<file path="src/rtl/adat_rx_scheduler_if.sv">
// Mixer-side stream bus of the ADAT receive scheduler: one signed 24-bit sample per beat,
// tagged with its global channel index and an end-of-frame marker.
interface adat_rx_scheduler_if #(
    parameter int NUM_PORTS = 2
);
    localparam int CHW = $clog2(NUM_PORTS * 8);

    // A word moves when out_valid and out_ready are both high on a rising clk edge; once
    // out_valid is raised, out_data/out_chan/out_last stay stable until that transfer happens.
    logic           out_valid;
    logic           out_ready;
    logic [23:0]    out_data;
    logic [CHW-1:0] out_chan;
    logic           out_last;

    modport master (
        output out_valid,
        output out_data,
        output out_chan,
        output out_last,
        input  out_ready
    );

    modport slave (
        input  out_valid,
        input  out_data,
        input  out_chan,
        input  out_last,
        output out_ready
    );
endinterface

</file>
<file path="src/rtl/adat_rx_scheduler.sv">
// Captures decoded ADAT frames per port, tracks lock, and streams a snapshot of every channel per sample_tick.
// Optional feature macro: ADAT_USER_BITS_EN adds per-port user bits (rx_user in, user_bits out).
module adat_rx_scheduler #(
    parameter int NUM_PORTS      = 2,
    parameter int LOCK_FRAMES    = 4,
    parameter int TIMEOUT_CYCLES = 4096
) (
    input  logic                     clk,
    input  logic                     rst,
    input  logic [NUM_PORTS-1:0]     rx_ready,
    input  logic [NUM_PORTS-1:0]     rx_valid,
    input  logic [NUM_PORTS*192-1:0] rx_audio,
`ifdef ADAT_USER_BITS_EN
    input  logic [NUM_PORTS*3-1:0]   rx_user,
    output logic [NUM_PORTS*3-1:0]   user_bits,
`endif
    input  logic                     sample_tick,
    adat_rx_scheduler_if.master      bus,
    output logic [NUM_PORTS-1:0]     locked,
    output logic                     overrun,
    output logic [NUM_PORTS-1:0]     underrun,
    output logic                     o_dbg_state
);
    localparam int NCH = NUM_PORTS * 8;
    localparam int CHW = $clog2(NCH);
    localparam int GW  = $clog2(LOCK_FRAMES + 1);
    localparam int TW  = $clog2(TIMEOUT_CYCLES);
    localparam logic [CHW-1:0] LAST_IDX = CHW'(NCH - 1);
    localparam logic [GW-1:0]  GOOD_MAX = GW'(LOCK_FRAMES);
    localparam logic [TW-1:0]  TO_MAX   = TW'(TIMEOUT_CYCLES - 1);

    typedef enum logic {S_IDLE = 1'b0, S_STREAM = 1'b1} state_t;

    state_t               r_state;
    state_t               w_state_nxt;
    logic [CHW-1:0]       r_idx;
    logic [NUM_PORTS-1:0] r_rx_ready_q;
    logic [NUM_PORTS-1:0] r_fresh;
    logic [NUM_PORTS-1:0] r_locked;
    logic [NUM_PORTS-1:0] r_underrun;
    logic                 r_overrun;
    logic [GW-1:0]        r_good_cnt [NUM_PORTS];
    logic [TW-1:0]        r_to_cnt   [NUM_PORTS];
    logic [23:0]          r_cap      [NCH];
    logic [23:0]          r_shadow   [NCH];
    logic [NUM_PORTS-1:0] w_edge;
    logic [NUM_PORTS-1:0] w_timeout;
    logic                 w_snap;
    logic                 w_out_valid;
    logic                 w_xfer;
`ifdef ADAT_USER_BITS_EN
    logic [NUM_PORTS*3-1:0] r_cap_user;
    logic [NUM_PORTS*3-1:0] r_user_bits;
    assign user_bits = r_user_bits;
`endif

    assign w_edge = rx_ready & ~r_rx_ready_q;
    assign w_snap = (r_state == S_IDLE) && sample_tick;

    always_comb begin
        w_timeout = '0;
        for (int p = 0; p < NUM_PORTS; p++) begin
            w_timeout[p] = (r_to_cnt[p] == TO_MAX);
        end
    end

    // Per-port capture, lock qualification and frame timeout.
    always_ff @(posedge clk) begin
        if (rst) begin
            r_rx_ready_q <= '0;
            r_fresh      <= '0;
            r_locked     <= '0;
            for (int p = 0; p < NUM_PORTS; p++) begin
                r_good_cnt[p] <= '0;
                r_to_cnt[p]   <= '0;
            end
            for (int i = 0; i < NCH; i++) begin
                r_cap[i] <= '0;
            end
`ifdef ADAT_USER_BITS_EN
            r_cap_user <= '0;
`endif
        end else begin
            r_rx_ready_q <= rx_ready;
            for (int p = 0; p < NUM_PORTS; p++) begin
                // A frame arriving with the snapshot overrides this clear and stays fresh for the next tick.
                if (w_snap) begin
                    r_fresh[p] <= 1'b0;
                end
                if (w_edge[p]) begin
                    r_to_cnt[p] <= '0;
                    if (rx_valid[p]) begin
                        for (int c = 0; c < 8; c++) begin
                            r_cap[p*8+c] <= rx_audio[(p*8+c)*24 +: 24];
                        end
`ifdef ADAT_USER_BITS_EN
                        r_cap_user[p*3 +: 3] <= rx_user[p*3 +: 3];
`endif
                        r_fresh[p] <= 1'b1;
                        if (r_good_cnt[p] != GOOD_MAX) begin
                            r_good_cnt[p] <= r_good_cnt[p] + GW'(1);
                        end else begin
                            r_locked[p] <= 1'b1;
                        end
                    end else begin
                        for (int c = 0; c < 8; c++) begin
                            r_cap[p*8+c] <= '0;
                        end
`ifdef ADAT_USER_BITS_EN
                        r_cap_user[p*3 +: 3] <= '0;
`endif
                        r_fresh[p]    <= 1'b0;
                        r_good_cnt[p] <= '0;
                        r_locked[p]   <= 1'b0;
                    end
                end else if (w_timeout[p]) begin
                    for (int c = 0; c < 8; c++) begin
                        r_cap[p*8+c] <= '0;
                    end
`ifdef ADAT_USER_BITS_EN
                    r_cap_user[p*3 +: 3] <= '0;
`endif
                    r_good_cnt[p] <= '0;
                    r_locked[p]   <= 1'b0;
                end else begin
                    r_to_cnt[p] <= r_to_cnt[p] + TW'(1);
                    if (r_good_cnt[p] == GOOD_MAX) begin
                        r_locked[p] <= 1'b1;
                    end
                end
            end
        end
    end

    always_ff @(posedge clk) begin
        if (rst) begin
            r_state <= S_IDLE;
        end else begin
            r_state <= w_state_nxt;
        end
    end

    always_comb begin
        w_state_nxt = r_state;
        w_out_valid = 1'b0;
        w_xfer      = 1'b0;
        case (r_state)
            S_IDLE: begin
                if (sample_tick) begin
                    w_state_nxt = S_STREAM;
                end
            end
            S_STREAM: begin
                w_out_valid = !rst;
                w_xfer      = w_out_valid && bus.out_ready;
                if (w_xfer && (r_idx == LAST_IDX)) begin
                    w_state_nxt = S_IDLE;
                end
            end
            default: w_state_nxt = S_IDLE;
        endcase
    end

    // Snapshot into shadow buffers, stream index and status pulses.
    always_ff @(posedge clk) begin
        if (rst) begin
            r_idx      <= '0;
            r_overrun  <= 1'b0;
            r_underrun <= '0;
            for (int i = 0; i < NCH; i++) begin
                r_shadow[i] <= '0;
            end
`ifdef ADAT_USER_BITS_EN
            r_user_bits <= '0;
`endif
        end else begin
            r_overrun  <= (r_state == S_STREAM) && sample_tick;
            r_underrun <= '0;
            if (w_snap) begin
                r_idx <= '0;
                for (int p = 0; p < NUM_PORTS; p++) begin
                    r_underrun[p] <= r_locked[p] && !r_fresh[p];
                    if (!r_locked[p]) begin
                        for (int c = 0; c < 8; c++) begin
                            r_shadow[p*8+c] <= '0;
                        end
`ifdef ADAT_USER_BITS_EN
                        r_user_bits[p*3 +: 3] <= '0;
`endif
                    end else if (r_fresh[p]) begin
                        for (int c = 0; c < 8; c++) begin
                            r_shadow[p*8+c] <= r_cap[p*8+c];
                        end
`ifdef ADAT_USER_BITS_EN
                        r_user_bits[p*3 +: 3] <= r_cap_user[p*3 +: 3];
`endif
                    end
                end
            end else if (w_xfer) begin
                r_idx <= (r_idx == LAST_IDX) ? '0 : r_idx + CHW'(1);
            end
        end
    end

    assign bus.out_valid = w_out_valid;
    assign bus.out_data  = w_out_valid ? r_shadow[r_idx] : 24'd0;
    assign bus.out_chan  = w_out_valid ? r_idx : '0;
    assign bus.out_last  = w_out_valid && (r_idx == LAST_IDX);
    assign locked        = r_locked;
    assign overrun       = r_overrun;
    assign underrun      = r_underrun;
    assign o_dbg_state   = r_state;
endmodule
</file>
<file path="src/flat_wrapper.sv">
// flat-port wrapper written by rule: the top's interface ports become plain ports
module adat_rx_scheduler_flat 
#(
    parameter int NUM_PORTS      = 2,
    parameter int LOCK_FRAMES    = 4,
    parameter int TIMEOUT_CYCLES = 4096
)
  (clk, rst, rx_ready, rx_valid, rx_audio, sample_tick, locked, overrun, underrun, o_dbg_state, bus_out_valid, bus_out_data, bus_out_chan, bus_out_last, bus_out_ready);
  adat_rx_scheduler_if #(.NUM_PORTS(NUM_PORTS)) bus_i ();
  input  logic clk;
  input  logic rst;
  input  logic [NUM_PORTS-1:0] rx_ready;
  input  logic [NUM_PORTS-1:0] rx_valid;
  input  logic [NUM_PORTS*192-1:0] rx_audio;
  input  logic sample_tick;
  output logic [NUM_PORTS-1:0] locked;
  output logic overrun;
  output logic [NUM_PORTS-1:0] underrun;
  output logic o_dbg_state;
  output wire logic [$bits(bus_i.out_valid)-1:0] bus_out_valid;
  output wire logic [$bits(bus_i.out_data)-1:0] bus_out_data;
  output wire logic [$bits(bus_i.out_chan)-1:0] bus_out_chan;
  output wire logic [$bits(bus_i.out_last)-1:0] bus_out_last;
  input wire logic [$bits(bus_i.out_ready)-1:0] bus_out_ready;
  assign bus_out_valid = bus_i.out_valid;
  assign bus_out_data = bus_i.out_data;
  assign bus_out_chan = bus_i.out_chan;
  assign bus_out_last = bus_i.out_last;
  assign bus_i.out_ready = bus_out_ready;
  adat_rx_scheduler #(.NUM_PORTS(NUM_PORTS), .LOCK_FRAMES(LOCK_FRAMES), .TIMEOUT_CYCLES(TIMEOUT_CYCLES)) u_core (.clk(clk), .rst(rst), .rx_ready(rx_ready), .rx_valid(rx_valid), .rx_audio(rx_audio), .sample_tick(sample_tick), .bus(bus_i), .locked(locked), .overrun(overrun), .underrun(underrun), .o_dbg_state(o_dbg_state));
endmodule
</file>
<file path="config.mk">
export PLATFORM = asap7
export DESIGN_NAME = adat_rx_scheduler_flat
export DESIGN_NICKNAME = d
export VERILOG_FILES = /design/src/rtl/adat_rx_scheduler_if.sv /design/src/rtl/adat_rx_scheduler.sv /design/src/flat_wrapper.sv
export SDC_FILE = /design/constraint.sdc
export NUM_CORES = 1
export LEC_CHECK = 0
export BUFFER_PORTS_ARGS = -buffer_cell BUFx2_ASAP7_75t_R
export CAP_MARGIN = 40
export CORE_MARGIN = 1
export CORE_UTILIZATION = 50
export CORNER = TC
export CTS_BUF_LIST = BUFx4_ASAP7_75t_R BUFx8_ASAP7_75t_R
export CTS_CLUSTER_SIZE = 40
export DETAILED_ROUTE_END_ITERATION = 10
export PLACE_DENSITY = 0.76
export SLEW_MARGIN = 25
export SYNTH_ARGS = -nofsm -noshare
export SYNTH_HDL_FRONTEND = slang
export SYNTH_SLANG_ARGS = --single-unit
</file>
<file path="constraint.sdc">
# times in ps, capacitances in fF
create_clock -name clk -period 300 [get_ports clk]
set_input_delay 60 -clock clk [delete_from_list [all_inputs] [get_ports clk]]
set_output_delay 60 -clock clk [all_outputs]
set_load 2 [all_outputs]
</file>
==> tab_implementation.tex, run 1 <==
\begin{tabular}{lr}
\hline
Metric & Value \\
\hline
\multicolumn{2}{l}{\textbf{Run status}} \\
Status & finished with violations \\
Failing checks & negative setup slack \\
\multicolumn{2}{l}{\textbf{STA}} \\
Final worst-path cycle share & 158\% \\
Post-layout min period & about 470 ps \\
Highest attainable clock frequency & 2110 MHz \\
Final WS setup & -174 ps \\
Final number of setup-violating endpoints & between 100 and 150 \\
Max-Slew Margin vs Limit & 57.3\% \\
Setup repair after global routing missed its margin & yes \\
Clock skew & about 7.3 ps \\
Final Max Tran Viols & 0 \\
Number of hold violations in the final report & 0 \\
Worst slew pin tran & between 100 and 150 ps \\
\multicolumn{2}{l}{\textbf{Yosys}} \\
Seq cells post-synth & $\sim$800 \\
Warning count from the yosys run & 1 \\
Primary flip-flop cell chosen by synthesis mapping & DFFHQNx1\_ASAP7\_75t\_R \\
Sequential fraction of the synthesis area & 51.9\% \\
Number of library cell types mapped by synthesis & 33 \\
Synthesized instance count & approximately 3100 \\
Synthesized area per cell & 0.146 µm² \\
Asr flop ratio synth & 0\% \\
Synth Cell Area & 459 µm² \\
Post-Synthesis Net Count & about 3500 \\
\multicolumn{2}{l}{\textbf{Layout}} \\
\# fillers & 3804 \\
Area Overhead vs Synth & 27.8\% \\
Final Cell Area & between 500 and 600 µm² \\
Final net count & 4740 \\
Final instance count without filler cells & 4700 \\
Diodes inserted & 0 \\
Share of cells above drive strength 1 & 42.2\% \\
Seq. cell area & 238 µm² \\
Area of the multi-input gates & $\sim$170 µm² \\
\multicolumn{2}{l}{\textbf{Place}} \\
Detail Placement HPWL & approximately 8800 µm \\
Quantity of I/O buffers inserted on ports & around 430 \\
Instance area after placement & 497 µm² \\
Dpl cells & $\sim$3700 \\
Global placer's final weighted congestion & between 0.6 and 0.7 \\
\multicolumn{2}{l}{\textbf{Worst hold path}} \\
Hold Path Class & primary input to flip-flop \\
Worst Hold Path EP & u\_core.r\_cap[0][298]\$\_SDFFCE\_PP0P\_ \\
Hold path depth & 3 \\
Min-Delay Startpoint & rx\_audio[298] \\
\multicolumn{2}{l}{\textbf{Clock network}} \\
TritonCTS Sinks & just over 800 \\
Clock root buffer master & BUFx8\_ASAP7\_75t\_R \\
Clk buf depth & 3 \\
Deepest level of the CTS H-tree & 3 \\
Clock latency at the later pin of the worst-skew pair & between 90 and 100 ps \\
Number of clock buffers inserted by TritonCTS & 95 \\
Clock tree from TritonCTS & built \\
Clock slew at reported path FFs & around 15 ps \\
\multicolumn{2}{l}{\textbf{Route}} \\
Routed via count divided by cell count & approximately 7.7 \\
Overall via count from detail\_route & 36304 \\
Iter 0 DRT Violations & 1042 \\
Count of TritonRoute iterations in the first routing pass & 5 \\
Count of unresolved DRC violations after routing & 0 \\
Sum of routed wire length over all layers & around 13000 µm \\
Detail Route Antenna Nets & 0 \\
Avg WL per Cell & approximately 2.8 µm \\
\multicolumn{2}{l}{\textbf{Critical path}} \\
Type of the setup path with the least slack & flip-flop to primary output \\
Maximum fanout along the worst path & 20 \\
Req. time, crit path & around 240 ps \\
R2r startpoint & u\_core.r\_to\_cnt[1][1]\$\_SDFFCE\_PN0P\_ \\
Critical path startpoint category & flip-flop \\
Worst Reg-to-Reg Cells & 8 \\
R2r endpoint & u\_core.r\_cap[0][213]\$\_SDFFCE\_PP0P\_ \\
Worst setup EP type & primary output \\
Data arrival time of the critical path & approximately 410 ps \\
Setup slack of the worst register-to-register path & -14 ps \\
\multicolumn{2}{l}{\textbf{Floorplan}} \\
Floorplan die area & 0.00104 mm² \\
Height of the die & roughly 32 µm \\
Site Rows & approximately 110 \\
Top-level port count & about 430 \\
Starting Density & between 50\% and 60\% \\
Chip width & roughly 32 µm \\
Placeable Area & 906 µm² \\
\multicolumn{2}{l}{\textbf{Power and ir drop}} \\
Static leakage & between 500 and 600 nW \\
Worst supply voltage drop on vdd & 4300 µV \\
Ratio of total power to cell area & 11500 mW/mm² \\
\multicolumn{2}{l}{\textbf{GRT}} \\
Global-route total usage across every layer & between 10\% and 20\% \\
Number of global-route vias before repair & $\sim$33000 \\
Global-route congestion overflow total & 0 \\
Pin count of the biggest net entering global routing & 71 \\
First-pass GRT wire length & $\sim$19000 µm \\
\multicolumn{2}{l}{\textbf{Run}} \\
Count of max-cap constraint violations & 0 \\
\hline
\end{tabular}
-- flip-flops by register name, indices dropped and copies added (netlist names), named ones only --
signal / count
u_core.r_cap: 384
u_core.r_shadow: 384
u_core.r_to_cnt: 24
u_core.r_good_cnt: 6
u_core.r_idx: 4
u_core.locked: 2
u_core.r_fresh: 2
u_core.r_rx_ready_q: 2
u_core.underrun: 2
u_core.o_dbg_state: 1
u_core.overrun: 1
-- cells by family after synthesis --
| kind of cell | count (synthesis) | share of synthesized area [%] |
|---|---|---|
| buf+inv | 853 | 9.99 |
| flops | 816 | 51.9 |
| simple gates | 372 | 7.18 |
| compound gates | 1088 | 30.4 |
| xor+xnor | 15 | 0.525 |
-- worst max path at each step --
stage / depth (start not counted) / to / from / slack (ps)
floorplan: 8 / bus_out_data[0] / flip-flop / -0.3
global placement: 8 / bus_out_data[16] / flip-flop / -66
detailed placement: 8 / bus_out_data[16] / flip-flop / -67
CTS: 8 / bus_out_data[10] / flip-flop / -173
global route: 8 / bus_out_data[10] / flip-flop / -184
finish: 8 / bus_out_data[16] / flip-flop / -174
-- cell usage after synthesis, types with 2 or more instances --
cell type	number	share of area [%]
OAI22x1_ASAP7_75t_R	384	12
AO221x1_ASAP7_75t_R	2	0.064
AO32x1_ASAP7_75t_R	193	4.9
BUFx4f_ASAP7_75t_R	2	0.051
NOR2x1_ASAP7_75t_R	12	0.23
BUFx2_ASAP7_75t_R	255	4.1
AND2x2_ASAP7_75t_R	40	0.76
BUFx3_ASAP7_75t_R	21	0.40
OAI21x1_ASAP7_75t_R	32	0.81
XOR2x2_ASAP7_75t_R	11	0.38
XNOR2x2_ASAP7_75t_R	4	0.14
AND3x1_ASAP7_75t_R	38	0.72
NOR2x2_ASAP7_75t_R	2	0.064
OR2x2_ASAP7_75t_R	5	0.095
OR3x1_ASAP7_75t_R	81	1.5
INVx1_ASAP7_75t_R	575	5.5
OA211x2_ASAP7_75t_R	198	5.0
NAND2x1_ASAP7_75t_R	181	3.5
AO22x1_ASAP7_75t_R	192	5.5
AO21x1_ASAP7_75t_R	43	0.82
DFFHQNx1_ASAP7_75t_R	816	52
OA21x2_ASAP7_75t_R	34	0.76
OR5x1_ASAP7_75t_R	3	0.076
AOI21x1_ASAP7_75t_R	5	0.13
OR4x1_ASAP7_75t_R	7	0.16
-- per-stage QoR --
| step | power (W) | setup WS, ps | TNS [ps] | util [%] | hold slack (ps) |
|---|---|---|---|---|---|
| floorplan | 0.00373 | -0.341 | -6.09 | - | 50.4 |
| global placement | 0.00388 | -66.0 | -2075 | 54.8 | 51.7 |
| detailed placement | 0.00388 | -66.8 | -2103 | 54.8 | 52.2 |
| CTS | 0.00669 | -173 | -4173 | 64.1 | 0.0715 |
| global route | 0.00687 | -184 | -5215 | 64.6 | -0.372 |
| finish | 0.00675 | -174 | -4332 | 64.6 | 7.60 |
-- cell usage in the layout, fill, tap and decap left out, types with 2 or more instances in the layout --
cell	Yosys	final
OA21x2_ASAP7_75t_R	34	34
OAI21x1_ASAP7_75t_R	32	32
BUFx8_ASAP7_75t_R	0	127
OA211x2_ASAP7_75t_R	198	198
NOR2x1_ASAP7_75t_R	12	10
BUFx12f_ASAP7_75t_R	0	17
XOR2x2_ASAP7_75t_R	11	11
DFFHQNx3_ASAP7_75t_R	0	3
BUFx24_ASAP7_75t_R	0	2
OR5x1_ASAP7_75t_R	3	3
OR2x2_ASAP7_75t_R	5	5
AO21x2_ASAP7_75t_R	0	2
INVx1_ASAP7_75t_R	575	571
INVx2_ASAP7_75t_R	0	15
BUFx16f_ASAP7_75t_R	0	4
AO21x1_ASAP7_75t_R	43	41
OAI22x1_ASAP7_75t_R	384	384
AO32x1_ASAP7_75t_R	193	193
XNOR2x2_ASAP7_75t_R	4	4
NOR2x2_ASAP7_75t_R	2	4
AO221x1_ASAP7_75t_R	2	2
BUFx4_ASAP7_75t_R	0	28
AO22x1_ASAP7_75t_R	192	192
NAND2x1_ASAP7_75t_R	181	181
BUFx2_ASAP7_75t_R	255	1175
OR4x1_ASAP7_75t_R	7	7
BUFx6f_ASAP7_75t_R	0	77
OR3x1_ASAP7_75t_R	81	81
DFFHQNx1_ASAP7_75t_R	816	813
AND3x1_ASAP7_75t_R	38	38
BUFx3_ASAP7_75t_R	21	108
INVx3_ASAP7_75t_R	0	4
AND2x2_ASAP7_75t_R	40	40
AOI21x1_ASAP7_75t_R	5	5
-- report_power, final --
part / internal [W] / total, W / switching, W
Sequential: 0.00332 / 0.00338 / 0.0000624
Combinational: 0.000333 / 0.000613 / 0.000279
Clock: 0.00160 / 0.00276 / 0.00116
Total: 0.00525 / 0.00675 / 0.00150
-- routing by layer --
metal  part of all wire [%]  GRT usage (%)  up-vias  routed length (µm)
M1                        -              -    13466                   -
M2                       33           31.6    19427                4410
M3                       51           31.5     2960                6850
M4                       11           4.21      449                1540
M5                      4.2           3.86        2                 566
M6                        0              0        0                   0
M7                        0              0        -                   0
-- layout make-up --
type	count	area share (%)
clock buffer	154	4.26
tap	278	1.38
inverter	575	4.31
clock inverter	17	0.224
sequential	816	40.6
multi-input combinational	1475	29.9
timing repair buffer	1385	19.3
-- worst max-delay path, cell delays in order, from the launching register on --
cell and delay, ps:
DFFHQNx3_ASAP7_75t_R 73, BUFx12f_ASAP7_75t_R 28, BUFx3_ASAP7_75t_R 26, NAND2x1_ASAP7_75t_R 8, OA211x2_ASAP7_75t_R 37, OR3x1_ASAP7_75t_R 39
OA211x2_ASAP7_75t_R 46, OA21x2_ASAP7_75t_R 28, BUFx2_ASAP7_75t_R 23
-- timing repair --
action,in CTS,in global routing
endpoints found under the hold margin,394,2
setup buffers,7,13
hold buffers,758,2
pin swaps,4,16
endpoints found under the setup margin,139,123
resized for setup,27,56
gates cloned,1,10
Power figures use the tool's default switching activity.
==> inputs of run 2 (changes only) <==
RECOVER_POWER = 25   (was default)
==> tab_implementation.tex, run 2 (synthesis gave the netlist of run 1 again) <==
\begin{tabular}{lr}
\hline
Metric & Value \\
\hline
\multicolumn{2}{l}{\textbf{Clock network}} \\
Clk buf depth & 3 (unchanged) \\
Clock root buffer master & BUFx8\_ASAP7\_75t\_R \\
Clock slew at reported path FFs & 16 ps (about the same) \\
TritonCTS Sinks & 816 (unchanged) \\
Clock latency at the later pin of the worst-skew pair & 97 ps (about the same) \\
Number of clock buffers inserted by TritonCTS & 95 (unchanged) \\
Clock tree from TritonCTS & built \\
Deepest level of the CTS H-tree & 3 (unchanged) \\
\multicolumn{2}{l}{\textbf{Critical path}} \\
R2r startpoint & u\_core.r\_to\_cnt[1][1]\$\_SDFFCE\_PN0P\_ \\
Maximum single-stage delay on the critical path & 74 ps (about the same) \\
Family with the most delay on the worst path & compound AO/OA/AOI/OAI gates \\
R2r endpoint & u\_core.r\_cap[0][213]\$\_SDFFCE\_PP0P\_ \\
Maximum fanout along the worst path & 20 (unchanged) \\
Cell Chain, Critical Path & BUFx12f -> BUFx3 -> NAND2x1 -> OA211x2 -> OR3x1 -> OA211x2 -> OA21x2 -> BUFx2 \\
Data arrival time of the critical path & 415 ps (about the same) \\
Req. time, crit path & 240 ps (about the same) \\
Worst setup EP type & primary output \\
Setup slack of the worst register-to-register path & -19 ps (-5 ps) \\
Worst Reg-to-Reg Cells & 8 (unchanged) \\
Type of the setup path with the least slack & flip-flop to primary output \\
Cell mode on critical path & OA211x2\_ASAP7\_75t\_R \\
Critical path startpoint category & flip-flop \\
Slowest stage cell, crit path & DFFHQNx3\_ASAP7\_75t\_R \\
Sum of buffers and inverters on the critical path & 3 (unchanged) \\
\multicolumn{2}{l}{\textbf{STA}} \\
Max-Slew Margin vs Limit & 35.6\% (-22 points) \\
Clock skew & 7.19 ps (-0.0912 ps) \\
Worst slew pin tran & 206 ps (+69.4 ps) \\
Final number of setup-violating endpoints & 270 (+160\%) \\
Final WS setup & -175 ps (-0.783 ps) \\
Final worst-path cycle share & 158\% (+0.26 points) \\
Post-layout min period & 475 ps (+0.783 ps) \\
Highest attainable clock frequency & 2110 MHz (-0.16\%) \\
Accumulated negative setup slack & -5352 ps (-1020 ps) \\
Number of hold violations in the final report & 0 (unchanged) \\
Final Max Tran Viols & 0 (unchanged) \\
Setup repair after global routing missed its margin & yes \\
\multicolumn{2}{l}{\textbf{Layout}} \\
Highest-count cells in the layout ignoring fill and taps & 1198 x BUFx2\_ASAP7\_75t\_R, 813 x DFFHQNx1\_ASAP7\_75t\_R, 572 x INVx1\_ASAP7\_75t\_R \\
\# fillers & 3829 (+0.66\%) \\
Largest registers & u\_core.r\_cap x384, u\_core.r\_shadow x384, u\_core.r\_to\_cnt x24 \\
Final net count & 4740 (unchanged) \\
Leading cell type in the layout, fill and taps excluded & BUFx2\_ASAP7\_75t\_R \\
Area Overhead vs Synth & 27.4\% \\
Share of cells above drive strength 1 & 42.1\% (-0.068 points) \\
Diodes inserted & 0 (unchanged) \\
\multicolumn{2}{l}{\textbf{GRT}} \\
Global-route congestion overflow total & 0 (unchanged) \\
Number of global-route vias before repair & 33234 (unchanged) \\
Global-route total usage across every layer & 14.6\% (unchanged) \\
First-pass GRT wire length & 19100 µm (unchanged) \\
Pin count of the biggest net entering global routing & 71 (unchanged) \\
\multicolumn{2}{l}{\textbf{Route}} \\
M3 routed WL & 6850 µm (unchanged) \\
Count of TritonRoute iterations in the first routing pass & 5 (unchanged) \\
Length of routed wiring on M2 & 4450 µm (+0.88\%) \\
M4 Wirelength & 1510 µm (-1.9\%) \\
Overall via count from detail\_route & 36293 (-0.030\%) \\
Avg WL per Cell & 2.85 µm (about the same) \\
Detail Route Antenna Nets & 0 (unchanged) \\
Iter 0 DRT Violations & 1050 (+0.77\%) \\
Count of unresolved DRC violations after routing & 0 (unchanged) \\
Routed via count divided by cell count & 7.72 (about the same) \\
Sum of routed wire length over all layers & 13400 µm (about the same) \\
\multicolumn{2}{l}{\textbf{Power and ir drop}} \\
Ratio of total power to cell area & 11500 mW/mm² (+0.21\%) \\
Final total power & 0.00675 W (about the same) \\
Static leakage & 534 nW (-0.75\%) \\
Combinational cell fraction of total power & 9.0\% (about the same) \\
Worst supply voltage drop on vdd & 4310 µV (+0.12\%) \\
Switching Share & 22.3\% (+0.041 points) \\
Internal power & 0.00524 W (-0.12\%) \\
Reg power frac & 50.1\% (about the same) \\
Net switching power & 0.00151 W (+0.12\%) \\
Fraction of power consumed by the clock network & 40.9\% (about the same) \\
\multicolumn{2}{l}{\textbf{Floorplan}} \\
Starting Density & 50.6\% (unchanged) \\
Site Rows & 111 (unchanged) \\
Top-level port count & 428 (unchanged) \\
Chip width & 32.3 µm (unchanged) \\
Placeable Area & 906 µm² (unchanged) \\
Floorplan die area & 0.00104 mm² (unchanged) \\
Height of the die & 32.3 µm (unchanged) \\
\multicolumn{2}{l}{\textbf{Place}} \\
Detail Placement HPWL & 8770 µm (unchanged) \\
Global placer's final weighted congestion & 0.615 (unchanged) \\
Quantity of I/O buffers inserted on ports & 427 (unchanged) \\
\multicolumn{2}{l}{\textbf{Run}} \\
Count of max-cap constraint violations & 0 (unchanged) \\
\multicolumn{2}{l}{\textbf{Worst hold path}} \\
Worst Hold Path EP & u\_core.r\_cap[0][298]\$\_SDFFCE\_PP0P\_ \\
Hold Path Class & primary input to flip-flop \\
Min-Delay Startpoint & rx\_audio[298] \\
Hold path depth & 3 (unchanged) \\
\multicolumn{2}{l}{\textbf{Run status}} \\
Status & finished with violations \\
Failing checks & negative setup slack \\
\hline
\end{tabular}
==> run 2: worst max-delay path by stage <==
stage | endpoint | startpoint | slack [ps] | depth (start not counted)
final | bus_out_data[16] | flip-flop | -175 | 8
after global routing | bus_out_data[10] | flip-flop | -184 | 8
after CTS | bus_out_data[10] | flip-flop | -173 | 8
after detailed placement | bus_out_data[16] | flip-flop | -67 | 8
after global placement | bus_out_data[16] | flip-flop | -66 | 8
after floorplan | bus_out_data[0] | flip-flop | -0.3 | 8
==> run 2: power groups by stage <==
stage / Clock [W] / Combinational, W / Sequential, W
detailed placement: 0 / 0.000398 / 0.00348
finish: 0.00276 / 0.000606 / 0.00338
CTS: 0.00274 / 0.000572 / 0.00338
global route: 0.00286 / 0.000626 / 0.00338
global placement: 0 / 0.000397 / 0.00348
floorplan: 0 / 0.000265 / 0.00346
==> run 2: repair_timing <==
item | 4_1_cts | 5_1_grt
pin swaps | 4 | 16
hold endpoints to repair | 394 | 2
endpoints found under the setup margin | 139 | 123
setup buffers | 7 | 13
gates cloned | 1 | 10
hold buffers | 758 | 2
resized for setup | 27 | 56
==> run 2: area by class of cell <==
| class | count | area, µm² | area share [%] |
|---|---|---|---|
| Timing Repair Buffer | 1385 | 112 | 19.1 |
| Tap cell | 278 | 8.11 | 1.39 |
| Clock inverter | 17 | 1.31 | 0.225 |
| Inverter | 575 | 25.2 | 4.31 |
| Sequential cell | 816 | 238 | 40.7 |
| Clock buffer | 154 | 25.0 | 4.27 |
| Multi-Input combinational cell | 1475 | 175 | 29.9 |
==> run 2: metrics by stage <==
step	setup slack (ps)	hold slack, ps	cell area, µm²	cells	util (%)
2_1_floorplan	-0.341	50.4	461	3144	-
3_3_place_gp	-66.0	51.7	497	3741	54.8
3_5_place_dp	-66.8	52.2	497	3741	54.8
4_1_cts	-173	0.0715	581	4678	64.1
5_1_grt	-184	-0.372	584	4700	64.5
6_report	-175	7.57	584	4700	64.5
==> run 2: worst register-to-register path: cells and delay by family (launching register included) <==
kind	cells	stage delay [ps]
buffers and inverters	3	82
AOI/OAI and AO/OA	1	32
DFF	1	53
and+or+nand+nor	4	143
==> run 2: routing by layer <==
metal | GRT usage, % | vias to the layer above
M1 | - | 13466
M5 | 3.86 | 2
M7 | 0 | -
M4 | 4.21 | 440
M3 | 31.5 | 2879
M2 | 31.6 | 19506
M6 | 0 | 0
==> inputs of run 3 (changes only) <==
CORE_ASPECT_RATIO = 0.7   (was default)
==> tab_implementation.tex, run 3 (synthesis gave the netlist of run 1 again) <==
\begin{tabular}{lr}
\hline
Metric & Value \\
\hline
\multicolumn{2}{l}{\textbf{STA}} \\
Worst slew pin tran & 209 ps (+2.82 ps) \\
Max-Slew Margin vs Limit & 34.7\% (-0.88 points) \\
Highest attainable clock frequency & 2130 MHz (+1.3\%) \\
Setup repair after global routing missed its margin & yes \\
Minimum hold slack & 6.33 ps (-1.24 ps) \\
Number of hold violations in the final report & 0 (unchanged) \\
Post-layout min period & 469 ps (-5.87 ps) \\
Accumulated negative setup slack & -12603 ps (-7250 ps) \\
Final worst-path cycle share & 156\% (-2.0 points) \\
Final WS setup & -169 ps (+5.87 ps) \\
Clock skew & 7.66 ps (+0.464 ps) \\
Final number of setup-violating endpoints & 472 (+75\%) \\
Final Max Tran Viols & 0 (unchanged) \\
\multicolumn{2}{l}{\textbf{Critical path}} \\
Instance count on the critical path & 10 (+2) \\
Critical path startpoint category & flip-flop \\
Maximum fanout along the worst path & 7 (-65\%) \\
Sum of buffers and inverters on the critical path & 5 (+2) \\
R2r startpoint & u\_core.o\_dbg\_state\$\_SDFF\_PP0\_ \\
Worst Reg-to-Reg Cells & 7 (-1) \\
Slowest stage cell, crit path & DFFHQNx3\_ASAP7\_75t\_R \\
Cell mode on critical path & BUFx12f\_ASAP7\_75t\_R \\
Maximum single-stage delay on the critical path & 71 ps (-3 ps) \\
Type of the setup path with the least slack & flip-flop to primary output \\
Family with the most delay on the worst path & buffers and inverters \\
Worst setup path endpoint & bus\_out\_data[18] \\
Worst setup EP type & primary output \\
Data arrival time of the critical path & 409 ps (-6 ps) \\
Cell Chain, Critical Path & BUFx12f -> BUFx12f -> BUFx12f -> BUFx12f -> NAND2x1 -> OA211x2 -> OR3x1 -> AND3x1 -> OA21x2 -> BUFx6f \\
Req. time, crit path & 240 ps (about the same) \\
R2r endpoint & u\_core.r\_shadow[4][9]\$\_SDFFCE\_PN0P\_ \\
Setup slack of the worst register-to-register path & -44 ps (-24 ps) \\
\multicolumn{2}{l}{\textbf{Route}} \\
Count of TritonRoute iterations in the first routing pass & 6 (+1) \\
Detail Route Antenna Nets & 0 (unchanged) \\
Routed via count divided by cell count & 7.72 (about the same) \\
Overall via count from detail\_route & 35997 (-0.82\%) \\
Iter 0 DRT Violations & 1276 (+22\%) \\
Count of unresolved DRC violations after routing & 0 (unchanged) \\
Avg WL per Cell & 2.82 µm (-0.83\%) \\
Sum of routed wire length over all layers & 13200 µm (-1.6\%) \\
\multicolumn{2}{l}{\textbf{Run status}} \\
Failing checks & negative setup slack \\
Status & finished with violations \\
\multicolumn{2}{l}{\textbf{Floorplan}} \\
Floorplan die area & 0.00104 mm² (+0.19\%) \\
Height of the die & 27.3 µm (-15\%) \\
Placeable Area & 907 µm² (about the same) \\
Starting Density & 50.5\% (about the same) \\
Top-level port count & 428 (unchanged) \\
Site Rows & 93 (-16\%) \\
Chip width & 38.2 µm (+18\%) \\
\multicolumn{2}{l}{\textbf{Layout}} \\
Final net count & 4752 (+0.25\%) \\
Share of cells above drive strength 1 & 42.5\% (+0.41 points) \\
Highest-count cells in the layout ignoring fill and taps & 1197 x BUFx2\_ASAP7\_75t\_R, 813 x DFFHQNx1\_ASAP7\_75t\_R, 572 x INVx1\_ASAP7\_75t\_R \\
Diodes inserted & 0 (unchanged) \\
Area Overhead vs Synth & 28.2\% \\
Leading cell type in the layout, fill and taps excluded & BUFx2\_ASAP7\_75t\_R \\
Final standard cell utilization of the core & 64.8\% (+0.33 points) \\
Largest registers & u\_core.r\_cap x384, u\_core.r\_shadow x384, u\_core.r\_to\_cnt x24 \\
Final instance count without filler cells & 4662 (-0.81\%) \\
\multicolumn{2}{l}{\textbf{Place}} \\
Dpl cells & 3682 (-1.6\%) \\
Quantity of I/O buffers inserted on ports & 427 (unchanged) \\
Detail Placement HPWL & 8710 µm (-0.63\%) \\
Global placer's final weighted congestion & 0.615 (about the same) \\
\multicolumn{2}{l}{\textbf{Clock network}} \\
Deepest level of the CTS H-tree & 3 (unchanged) \\
Clock latency at the later pin of the worst-skew pair & 99 ps (+2 ps) \\
Clock root buffer master & BUFx8\_ASAP7\_75t\_R \\
Clk buf depth & 3 (unchanged) \\
TritonCTS Sinks & 816 (unchanged) \\
Clock tree from TritonCTS & built \\
Clock slew at reported path FFs & 16 ps (about the same) \\
Number of clock buffers inserted by TritonCTS & 89 (-6.3\%) \\
\multicolumn{2}{l}{\textbf{Power and ir drop}} \\
Final total power & 0.00660 W (-2.1\%) \\
Worst supply voltage drop on vdd & 4680 µV (+8.8\%) \\
Ratio of total power to cell area & 11200 mW/mm² (-2.7\%) \\
Static leakage & 550 nW (+2.9\%) \\
\multicolumn{2}{l}{\textbf{GRT}} \\
Number of global-route vias before repair & 33038 (-0.59\%) \\
First-pass GRT wire length & 18900 µm (-1.1\%) \\
Pin count of the biggest net entering global routing & 99 (+39\%) \\
Global-route congestion overflow total & 0 (unchanged) \\
Global-route total usage across every layer & 14.4\% (-0.23 points) \\
\multicolumn{2}{l}{\textbf{Worst hold path}} \\
Hold Path Class & primary input to flip-flop \\
Min-Delay Startpoint & rx\_audio[367] \\
\multicolumn{2}{l}{\textbf{Run}} \\
Count of max-cap constraint violations & 0 (unchanged) \\
\hline
\end{tabular}
run 3: cell count changes in the layout (fill, tap and decap cells not counted), sizes merged:
cell | before | now
INV | 591 | 597
BUF | 1539 | 1541
CKINVDC | 1 | 0
run 3: repair_timing:
item	in CTS	in global routing
setup buffers	6	19
gates resized for setup	87	90
setup endpoints to repair	133	215
hold buffers	765	2
gates cloned	10	20
pin swaps	16	26
hold endpoints to repair	395	2
run 3: layout make-up:
type,instances,area (µm²)
inverter,575,25.2
multi-input combinational,1475,175
tap,233,6.79
fill,3837,319
sequential,816,238
clock buffer,138,22.3
timing repair buffer,1403,118
clock inverter,22,1.62
run 3: report_power, final:
| group | leakage [nW] | internal [W] | switching (W) |
|---|---|---|---|
| Combinational | 338 | 0.000343 | 0.000276 |
| Sequential | 180 | 0.00331 | 0.0000622 |
| Clock | 31.7 | 0.00144 | 0.00117 |
| Total | 550 | 0.00510 | 0.00151 |
run 3: routing by layer:
metal / routed length, µm / track usage (%) / up-vias / share of wire (%)
M7: 0 / 0 / - / 0
M6: 0 / 0 / 0 / 0
M5: 475 / 3.32 / 2 / 3.6
M4: 1560 / 5.10 / 464 / 12
M3: 6550 / 30.1 / 2732 / 50
M2: 4570 / 31.8 / 19314 / 35
M1: - / - / 13485 / -
run 3: worst min path at each step:
stage	endpoint	slack, ps	cells past startpoint
after floorplan	u_core.r_shadow[10][10]$_SDFFCE_PP0P_	50	1
after global placement	u_core.r_shadow[2][23]$_SDFFCE_PN0P_	51	1
after detailed placement	u_core.r_shadow[3][8]$_SDFFCE_PN0P_	52	1
after CTS	u_core.r_cap[0][298]$_SDFFCE_PP0P_	0.09	3
after global routing	u_core.r_cap[0][373]$_SDFFCE_PP0P_	-0.08	3
final	u_core.r_cap[0][367]$_SDFFCE_PP0P_	6	3
run 3: tightest hold or removal path: stages:
cell and delay [ps]:
BUFx2_ASAP7_75t_R 15, BUFx2_ASAP7_75t_R 19, AO32x1_ASAP7_75t_R 22
run 3: stage by stage:
stage | setup WS, ps | area (µm²)
after global routing | -182 | 588
after CTS | -169 | 581
after detailed placement | -71.5 | 496
after floorplan | -0.341 | 461
final | -169 | 588
after global placement | -69.8 | 496
